[src/rtl/mode_select.sv]
// Two-button mode stepper: synchronize, debounce, press/auto-repeat, wrap-around mode.
// Mode updates DB_LIMIT+3 edges after a clean raw press; lock discards steps, counters keep running.
module mode_select #(
   parameter int DB_LIMIT      = 20,
   parameter int REPEAT_CYCLES = 1000,
   parameter int NUM_MODES     = 3
) (
   input  logic       clk,
   input  logic       rst,
   input  logic       btn_next,
   input  logic       btn_prev,
   input  logic       lock,
   output logic [1:0] mode,
   output logic       mode_changed
);

   localparam logic [7:0]  DB_LAST   = 8'(DB_LIMIT - 1);
   localparam logic [15:0] RPT_LAST  = 16'(REPEAT_CYCLES - 1);
   localparam logic [1:0]  MODE_LAST = 2'(NUM_MODES - 1);

   // Index 0 is btn_next, index 1 is btn_prev.
   logic [1:0]  raw;
   logic [1:0]  sync1;
   logic [1:0]  sync2;
   logic [1:0]  db;
   logic [1:0]  db_q;
   logic [7:0]  db_cnt  [2];
   logic [15:0] rep_cnt [2];
   logic [1:0]  press;
   logic [1:0]  rep_evt;
   logic        any_press;
   logic        next_evt;
   logic        prev_evt;
   logic [1:0]  mode_nx;
   logic        step;

   assign raw = {btn_prev, btn_next};

   always_comb begin
      for (int i = 0; i < 2; i++) begin
         press[i]   = db[i] & ~db_q[i];
         rep_evt[i] = db[i] & db_q[i] & (rep_cnt[i] == RPT_LAST);
      end
   end

   assign any_press = |press;
   assign next_evt  = press[0] | rep_evt[0];
   assign prev_evt  = press[1] | rep_evt[1];

   always_ff @(posedge clk or posedge rst) begin
      if (rst) begin
         sync1 <= '0;
         sync2 <= '0;
         db    <= '0;
         db_q  <= '0;
         for (int i = 0; i < 2; i++) begin
            db_cnt[i]  <= '0;
            rep_cnt[i] <= '0;
         end
      end else begin
         sync1 <= raw;
         sync2 <= sync1;
         db_q  <= db;
         for (int i = 0; i < 2; i++) begin
            if (sync2[i] == db[i]) begin
               db_cnt[i] <= '0;
            end else if (db_cnt[i] == DB_LAST) begin
               db[i]     <= sync2[i];
               db_cnt[i] <= '0;
            end else begin
               db_cnt[i] <= db_cnt[i] + 8'd1;
            end
            // Either button's press restarts both repeat timers so they stay phase-aligned.
            if (!db[i] || any_press || rep_evt[i])
               rep_cnt[i] <= '0;
            else
               rep_cnt[i] <= rep_cnt[i] + 16'd1;
         end
      end
   end

   always_comb begin
      mode_nx = mode;
      step    = 1'b0;
      if (!lock && (next_evt != prev_evt)) begin
         step = 1'b1;
         if (next_evt)
            mode_nx = (mode == MODE_LAST) ? 2'd0 : mode + 2'd1;
         else
            mode_nx = (mode == 2'd0) ? MODE_LAST : mode - 2'd1;
      end
   end

   always_ff @(posedge clk or posedge rst) begin
      if (rst) begin
         mode         <= 2'd0;
         mode_changed <= 1'b0;
      end else begin
         mode         <= mode_nx;
         mode_changed <= step;
      end
   end

endmodule

[config.mk]
export PLATFORM = ihp-sg13g2
export DESIGN_NAME = mode_select
export DESIGN_NICKNAME = d
export VERILOG_FILES = /design/src/rtl/mode_select.sv
export SDC_FILE = /design/constraint.sdc
export NUM_CORES = 1
export LEC_CHECK = 0
export BUFFER_PORTS_ARGS = -buffer_cell sg13g2_buf_2
export CORE_MARGIN = 20
export CORE_UTILIZATION = 54
export CTS_BUF_LIST = sg13g2_buf_16
export CTS_CLUSTER_DIAMETER = 30
export DETAILED_ROUTE_END_ITERATION = 12
export HOLD_SLACK_MARGIN = 0.02
export PLACE_DENSITY = 0.88
export SYNTH_ARGS = -nofsm -noshare
export SYNTH_HDL_FRONTEND = slang
export SYNTH_SLANG_ARGS = --single-unit
[constraint.sdc]
create_clock -name clk -period 1.75 [get_ports clk]
set_input_delay 0.525 -clock clk [delete_from_list [all_inputs] [get_ports clk]]
set_output_delay 0.525 -clock clk [all_outputs]
set_load 0.005 [all_outputs]
# After elaboration in Yosys (flattened, before gate mapping)
# Cells that the tools add are included.
# Widths: inputs -> output; s select.
[word_totals]
ff_bits = 59
inputBits = 5
out_inout_bits = 3
elab_cells = 59
[classes]
add_sub_neg = 6
n_eq_ne = 8
mux = 10
n_bitwise = 12
reduce_logical = 12
[ops]
columns = ["op", "count"]
rows = [
  ["$add 16x1->16 const B", 2],
  ["$eq 16x10->1 const B", 2],
  ["$mux 16", 2],
  ["$mux 8", 4],
  ["$add 8x1->8 const B", 2],
  ["$eq 8x5->1 const B", 2],
  ["$and 1x1->1", 6],
  ["$mux 2", 3],
  ["$logic_or 1x1->1", 4],
  ["$not 1->1", 4],
  ["$reduce_and 2->1", 2],
  ["$logic_not 1->1", 3],
  ["$add 2x1->2 const B", 1],
  ["$eq 1x1->1", 2],
  ["$eq 2x2->1 const B", 1],
  ["$logic_not 2->1", 1],
  ["$or 1x1->1", 2],
  ["$reduce_or 2->1", 1],
  ["$sub 2x1->2 const B", 1],
  ["$logic_and 1x1->1", 1],
  ["$mux 1", 1],
  ["$ne 1x1->1", 1],
]

# Depth between registers and ports, before layout
# Gate-level depths: netlist (run 1).
[logic_depth]
word_depth = 6
ltp_mapped = 7
mapped_depth_nobuf = 6

# Worst setup path after synthesis (run 1)
# OpenSTA, ideal clock, no wires.
[synth_timing]
kind = "register to register"
startpoint = "register rep_cnt[16] (netlist name)"
endpoint = "register rep_cnt[31] (netlist name)"
setup_ns = 0.121
t_arrival_ns = 1.040
required_time_ns = 1.629
path_slack_ns = 0.589
stages_incl_launch_ff = 8
n_path_buf = 1
synth_period_minus_slack_ns = 1.161
cell_sequence = "dfrbpq_1 -> and3_1 -> buf_2 -> and4_1 -> nand4_1 -> or2_1 -> xor2_1 -> nor2_1"
[synth_between]
elab_chain_len = 4
word_cells_on_any_way = 5
classes_between = "add/sub (1); eq/ne (1); mux (1); bitwise (1); reduce/logical (1)"
[synth_rtl]
columns = ["element", "line_no", "rtl"]
rows = [
  ["start: declaration", "28", "logic [15:0] rep_cnt [2];"],
  ["start signal: indexed assignment", "77", "rep_cnt[i] <= rep_cnt[i] + 16'd1;"],
  ["parallel branches: the longest is 3 deep, another holds $add 16x1->16", "--", ""],
  ["$mux 16 *", "74", "if (!db[i] || any_press || rep_evt[i])"],
]
# Mark *: on every way between the ends.
# A chain may end at the register's enable or synchronous reset.

# Final worst setup path (run 1)
[layout_timing]
startpoint = "register rep_cnt[5] (netlist name)"
endpoint = "register rep_cnt[15] (netlist name)"
# The elaborated chain is that of the path after synthesis.

==> run summary, run 1 <==
The run finished, with violations left. The checks that failed: fanout limit. When the netlist entered floorplanning its net count stood at 262. The peak per-stage delay on the critical path came out at 0.28 ns. The die covers 0.01824 mm^2. The residual antenna-violating net count after detailed routing came out at 0. The finished layout holds 295 standard cells, fillers aside. The max-slew headroom at the worst pin came out at 0.8474. For this run, the register share of the synthesized area comes to 0.5924. Setup violations remaining at the end of the flow were counted as 0.

The total count of max-transition violations in the final report was 0. The maximum fanout along the worst path came out at 5. The floorplan step set the die width to 135.1 um. The via count of the first global-routing pass was 1824. In the layout the commonest cells are 59 x sg13g2_dfrbpq_1, 46 x sg13g2_nor2_1, 28 x sg13g2_xor2_1. The number of buffers on the longest clock path came out at 2. Setup repair after global routing left no endpoint under its margin.

The wire length on Metal2 came out at 3880 um. Together, buffers and inverters on the worst path number 0. The total setup buffers inserted after CTS came out at 0.

For this run, the number of Yosys warnings is 1. The final routed wirelength across all metal layers came out at 6698 um. For this configuration, the core starts out at a cell density of 0.5687.

Clock latency on the worst-skew pair, taken at its later pin, is 0.21 ns. Gates resized during post-CTS repair numbered 0. The combinational fraction of design power came out at 0.011. The clock network fraction of total power is 0.500. The number of antenna violations at the first check in global routing is 0. In this run the power density over the cells is 650.2 mW/mm^2.

Counting the fill cells in the layout gives 377. The top-level port count came out at 8. The arrival time of the worst setup path is 1.42 ns.

Synthesis instantiated 25 different standard cells from the library. Detailed routing placed a total of 183 um of wire on Metal4. The library cell used most frequently in the layout, excluding fill and tap cells, is sg13g2_dfrbpq_1. Routed signal wires occupy layers up through Metal5. Entering global routing, the biggest net connects 17 pins. The clock transition time at the flip-flop clock pins of the worst setup and hold paths is 0.02 ns. The register area came out at 0.002890 mm^2.

The placeable core region is 0.008578 mm^2. The post-layout minimum cycle time is 1.332 ns. The count of port buffers added during placement came out at 7. The tree is rooted in a sg13g2_buf_16. CTS saw 59 sinks. The ratio of cells with drive above 1 in the final layout is 0.09492.

The flip-flop and latch count after synthesis came out at 59. In the global route stage, overall resource usage came out at 0.05526. The inserted tap cell count is 0.

The first detailed-routing pass ran for 4 iterations. The worst slack on hold paths came out at 0.1909 ns. The post-layout net count came out at 297. The starting DRC count in detailed routing came out at 122. The share of the cycle needed by the critical path after routing came out at 0.7610. The internal power of the cells totals 0.003253 W. The count of vias placed by the detailed router is 1864. The count of unresolved DRC violations after routing came out at 0. The repair_antennas step left the layout with diodes totalling 0.

On the final layout, the worst clock skew is 0.01139 ns. The tightest min-delay check is of the flip-flop to flip-flop type. The post-detailed-route via-to-cell ratio is 6.319.

The max-cap check violation count is 0. The analysis attributes to net switching a power of 0.0005214 W. Grouping stages by cell kind, the critical path spends the most delay in simple AND/OR/NAND/NOR gates.

From synthesis to final layout, the design area changed by 18.97%. The mean cell area of the mapped netlist came out at 18.98 um^2. The routed design uses 2613 um of Metal3 wire. Counting stages on the worst path, the most repeated cell is sg13g2_nand4_1. STA classifies the critical path startpoint as a flip-flop. Walking the worst path, the cells encountered are and2_1 -> nand4_1 -> nor3_2 -> nand4_1 -> xor2_1 -> nor2_1. The critical path is of the flip-flop to flip-flop type. The final setup TNS came out at 0 ns. The startpoint of the lowest-slack register-to-register path is rep_cnt[5]$_DFF_PP0_.

The source of the critical timing path is rep_cnt[5]$_DFF_PP0_. Data on the critical path is required at its endpoint by 1.84 ns. Measured along the y axis, the die boundary spans 135.1 um. The relative contribution of sequential cells to total power came out at 0.489. The instance count of the mapped netlist came out at 257. The final global-route overflow total came out at 0. The combined area of the multi-input logic cells came out at 0.001927 mm^2. The max-fanout violation count is 1.

The post-synthesis cell area is 0.004879 mm^2. The largest individual stage delay along the critical path comes from the cell sg13g2_nand4_1. The placed instance count came out at 273. The first-pass GRT wire length came out at 10800 um. The capturing element type of the critical path is a flip-flop.

The hold-fix buffer count after cts is 0. The clock tree synthesis step divided the H-tree into 4 levels. Across the VDD grid, the largest voltage drop is 4.655 mV. The half-perimeter wire length of the detailed placement result is 4674 um. The final weighted congestion in routability-driven placement came out at 0.4774.

The share of total power consumed by net switching is 0.1381. The number of endpoints with negative hold slack in the final report is 0. The worst hold path begins at sync1[1]$_DFF_PP0_. The slew at the pin closest to its max-slew limit came out at 0.3825 ns. For this run, the top clock speed supported by timing is 750.9 MHz.

The leakage power total came out at 215.9 nW. The wire length per cell is 22.71 um. The TritonCTS clock tree is built.

The number of buffers created by CTS came out at 17. The standard-cell row count came out at 24.
==> cells in the mapped netlist (all sizes together) <==
master	number	area (um^2)
or2	5	47.17
nand3	13	117.9
xor2	28	406.4
nand2	14	101.6
xnor2	13	188.7
mux2	2	36.29
inv	5	27.22
nand4	10	108.9
nor3	7	70.76
nor4	5	54.43
nor2	46	333.8
o21ai	9	81.65
nand3b	1	12.70
a22oi	2	21.70
nand2b	6	54.43
and2	6	54.43
a21oi	8	72.58
buf	4	34.47
nor2b	6	54.43
and3	4	50.80
and4	4	58.06
dfrbpq	59	2890
==> per-layer routing <==
layer,GRT usage,vias to the layer above
Metal3,0.07691,34
Metal1,-,992
Metal4,0,2
Metal5,0,-
Metal2,0.1540,836
==> power groups by stage <==
stage | registers [W] | logic [W] | clock network, W
final | 0.00184 | 0.0000414 | 0.00189
after global routing | 0.00184 | 0.0000461 | 0.00196
after CTS | 0.00184 | 0.0000422 | 0.00191
after detailed placement | 0.00186 | 0.0000418 | 0
after global placement | 0.00186 | 0.0000391 | 0
after floorplan | 0.00185 | 0.0000251 | 0
==> metrics by stage <==
stage	util	area [um^2]	total power, W	worst slack, ns
2_1_floorplan	-	4881	0.001880	0.5080
3_3_place_gp	0.5835	5006	0.001895	0.5053
3_5_place_dp	0.5835	5006	0.001899	0.4700
4_1_cts	0.6766	5804	0.003797	0.4399
5_1_grt	0.6766	5804	0.003853	0.3065
6_report	0.6766	5804	0.003774	0.4182
==> state kept, by name, indices dropped and copies added (netlist names) <==
signal	flops
rep_cnt	32
db_cnt	16
db	2
db_q	2
mode	2
sync1	2
sync2	2
mode_changed	1
==> cell type report <==
| class | instances | area share |
|---|---|---|
| flip-flops and latches | 59 | 0.4980 |
| multi-input cells | 189 | 0.3320 |
| clock buffers | 17 | 0.1329 |
| repair buffers | 20 | 0.02751 |
| inverters | 5 | 0.005002 |
| clock inverters | 5 | 0.004689 |
==> logic make-up (layout without fill, tap and decap cells) <==
logic type | after synthesis | in the layout | synth area share
AO/OA/AOI/OAI | 19 | 19 | 0.03606
XOR/XNOR | 41 | 41 | 0.1220
buffers and inverters | 9 | 47 | 0.01264
flip-flops | 59 | 59 | 0.5924
multiplexers | 2 | 2 | 0.007438
AND/OR/NAND/NOR | 127 | 127 | 0.2295
==> path summary, 6_finish.rpt <==
path                       cells after the start                     to  slack [ns]
max reg2reg                                    6  rep_cnt[15]$_DFF_PP0_        0.42
min reg2reg                                    0     sync2[1]$_DFF_PP0_        0.19
max in group asynchronous                      4  rep_cnt[22]$_DFF_PP0_        0.73
min                                            0     sync2[1]$_DFF_PP0_        0.19
min in group asynchronous                      3   rep_cnt[5]$_DFF_PP0_        0.67
max                                            6  rep_cnt[15]$_DFF_PP0_        0.42
(Power assumes the default switching activity.)
==> run 2: changes to the inputs <==
ABC_AREA = 1   (was not set)
clock period = 1.15 ns   (was 1.75 ns; I/O delays follow)
==> run summary, run 2 <==
The run finished, with violations left. The final reports fail on fanout limit, setup timing. The starting DRC count in detailed routing came to 151 (+24%). The half-perimeter wire length of the detailed placement result is 4893 um (+4.7%). Summed over all instances, the cell type with the most area after synthesis is sg13g2_dfrbpq_1. TritonCTS built the clock tree. The share of the cycle needed by the critical path after routing is 1.082 (+0.3207). STA classifies the critical path endpoint as a flip-flop.

The area fraction of the dominant cell type after synthesis is 0.5885 (-0.003948). The clock transition time at the flip-flop clock pins of the worst setup and hold paths is 0.02 ns (about the same). The die footprint came to 0.01833 mm^2 (+0.47%). The number of diodes was 0 (unchanged).

The power density normalized to cell area is 899.5 mW/mm^2 (+38%). CTS placed an instance of sg13g2_buf_16 at the clock tree root. The inserted tap cell count is 0 (unchanged).

The number of buffers on the longest clock path is 2 (unchanged). The sequential fraction of the synthesis area is 0.5885 (-0.003948). The setup slack after placement is -0.07127 ns (-0.5413 ns).

The wire length on Metal4 came out at 501 um (+170%). The clock skew came to 0.007146 ns (-0.004240 ns). The mean cell area of the mapped netlist is 15.95 um^2 (-16%). The final routed wirelength across all metal layers is 8416 um (+26%). Leaving out fill and tap cells, the most frequent cells in the layout are 56 x sg13g2_nor2_1, 51 x sg13g2_inv_1, 46 x sg13g2_dfrbpq_1. The overall power of the completed layout came out at 0.005828 W (+54%). The final global-route overflow total is 0 (unchanged). The critical path is of the flip-flop to flip-flop type. Signal routing reaches up to Metal5. The max-cap check violation count is 0 (unchanged). Sorting the synthesized cells by how often they occur yields 63 x sg13g2_nor2_1, 59 x sg13g2_dfrbpq_1, 46 x sg13g2_inv_1, 46 x sg13g2_nor3_1, 35 x sg13g2_nand2_1. The maximum frequency from static timing analysis was 803.8 MHz (+7.1%). The number of clock sinks seen by CTS is 59 (unchanged).

The total Metal3 wirelength after detailed routing came out at 3220 um (+23%). The count of vias placed by the detailed router is 2347 (+26%). The total count of max-transition violations in the final report came out at 0 (unchanged). The minimum setup slack in the final design came out at -0.09404 ns (-0.5122 ns). The ratio of cells with drive above 1 in the final layout came to 0.2645 (+0.1696). The residual antenna-violating net count after detailed routing is 0 (unchanged). The largest vdd supply drop is 5.809 mV (+25%). The non-filler instance count after layout was 397 (+35%). The latest clock arrival within the worst-skew pair was 0.21 ns (about the same).

The most common cell after layout, fill and taps aside is sg13g2_nor2_1. The placed instance count came out at 352 (+29%). Setup repair after global routing could not meet its margin everywhere.

The top-level port count was 8 (unchanged). The leakage power total is 187.6 nW (-13%). The largest registers in the layout are rep_cnt x32, db_cnt x16. In the post-synthesis netlist, the cell with the most instances is sg13g2_nor2_1. The count of port buffers added during placement came out at 7 (unchanged). The number of endpoints with negative hold slack in the final report came out at 0 (unchanged).

The post-synthesis cell type count is 21 (-16%). The first-pass GRT wire length came to 12910 um (+20%). The flip-flop and latch count after synthesis came to 59 (unchanged). The path class of the tightest hold or removal check is flip-flop to flip-flop. The number of flip-flops in the largest register came out at 32 (unchanged). The post-synthesis cell area came out at 0.004912 mm^2 (+0.67%). The max-slew headroom at the worst pin came out at 0.8694 (+0.02191).

The count of unresolved DRC violations after routing is 0 (unchanged). The post-layout net count was 389 (+31%). The number of warnings printed during yosys synthesis is 1 (unchanged).

Among all flip-flop cells after synthesis, the most frequent one is sg13g2_dfrbpq_1. The post-synthesis net count came to 313 (+19%). The maximum fanout along the worst path came out at 4 (-1). The die width was 135.4 um (+0.24%). The total global-route track usage came to 0.06326 (+0.008002). The wire length per cell is 21.20 um (-6.6%). STA classifies the critical path startpoint as a flip-flop. The post-detailed-route via-to-cell ratio came out at 5.912 (-6.4%).

The final weighted congestion in routability-driven placement came out at 0.4772 (about the same). The post-layout minimum cycle time was 1.244 ns (-0.08777 ns). The largest net degree at the start of global routing came out at 17 (unchanged). The via count of the first global-routing pass is 2305 (+26%). The wire length on Metal2 is 4685 um (+21%). The critical path required time is 1.25 ns (-0.59 ns).

More flip-flops sit in one register than any other, and that register is rep_cnt. The number of endpoints failing setup at the final stage was 10 (+10). The number of buffers created by CTS is 17 (unchanged). The arrival time of the worst setup path came out at 1.34 ns (-0.08 ns). The placeable core region is 0.008622 mm^2 (+0.51%). Sorting the synthesized cells by area gives the leading types as sg13g2_dfrbpq_1 59%, sg13g2_nor2_1 9.3%, sg13g2_nor3_1 8.5%. The iteration count of the initial detailed-routing pass is 4 (unchanged). The area growth from synthesis to layout came out at 31.92%. The instance count of the mapped netlist came to 308 (+20%). The max-fanout violation count is 1 (unchanged). The number of antenna violations at the first check in global routing was 0 (unchanged). The starting density of the core came out at 0.5697 (+0.0009154).

The vertical die dimension is 135.4 um (+0.24%). The number of H-tree branching levels is 4 (unchanged). The slew at the pin closest to its max-slew limit is 0.3276 ns (-0.05495 ns).

The standard-cell row count is 24 (unchanged).
run 2: through the flow:
| step | hold WS, ns | utilization | TNS (ns) | instance area (um^2) |
|---|---|---|---|---|
| final | 0.1938 | 0.7515 | -0.3758 | 6479 |
| after global routing | 0.1893 | 0.7515 | -2.032 | 6479 |
| after CTS | 0.1966 | 0.7231 | -0.1406 | 6234 |
| after detailed placement | 0.1850 | 0.6128 | -0.1708 | 5284 |
| after global placement | 0.1837 | 0.6128 | -0.03160 | 5284 |
| after floorplan | 0.1836 | - | -0.1675 | 4917 |
run 2: final cells by class:
cell class / count / area [um^2]
Clock buffer: 17 / 771.1
Clock inverter: 15 / 81.65
Fill cell: 337 / 2143
Inverter: 47 / 283.0
Multi-Input combinational cell: 199 / 1909
Sequential cell: 59 / 2914
Timing Repair Buffer: 60 / 520.7
run 2: path summary, 6_finish.rpt:
kind	from	to	slack (ns)	depth (start not counted)
max	rep_cnt[16]$_DFF_PP0_	rep_cnt[31]$_DFF_PP0_	-0.09	9
min	sync1[0]$_DFF_PP0_	sync2[0]$_DFF_PP0_	0.19	0
max reg2reg	rep_cnt[16]$_DFF_PP0_	rep_cnt[31]$_DFF_PP0_	-0.09	9
min reg2reg	sync1[0]$_DFF_PP0_	sync2[0]$_DFF_PP0_	0.19	0
max in group asynchronous	rst	db[0]$_DFFE_PP0P_	0.43	4
min in group asynchronous	rst	rep_cnt[12]$_DFF_PP0_	0.44	3
run 2: timing repair:
item / in CTS / in global routing
setup buffers: 6 / 7
gates resized for setup: 11 / 50
hold buffers: 0 / 0
pin swaps: 6 / 14
endpoints found under the setup margin: 12 / 37
run 2: logic make-up after synthesis:
family                    synth area share
DFF                                 0.5885
muxes                             0.007388
and+or+nand+nor                     0.3314
xor gates and xnor gates          0.005911
AOI/OAI and AO/OA                 0.009235
buffers and inverters              0.05763
run 2: critical path: stages (launching register included):
cell	delay [ns]
sg13g2_dfrbpq_2	0.18
sg13g2_nand2_2	0.06
sg13g2_nor3_2	0.09
sg13g2_nand3_1	0.14
sg13g2_nor3_2	0.10
sg13g2_nand3_1	0.13
sg13g2_nor3_2	0.20
sg13g2_nand3_1	0.13
sg13g2_nand2_1	0.07
sg13g2_nor2b_2	0.03
run 2: routing by layer:
layer / GRT usage / vias up
Metal1: - / 1195
Metal2: 0.1679 / 1060
Metal3: 0.09300 / 90
Metal4: 0.001831 / 2
Metal5: 0 / -
run 2: power breakdown:
group          switching (W)  total [W]  internal [W]
clock               0.000793    0.00296       0.00217
combinational      0.0000417  0.0000645     0.0000227
sequential        0.00000879    0.00280       0.00280
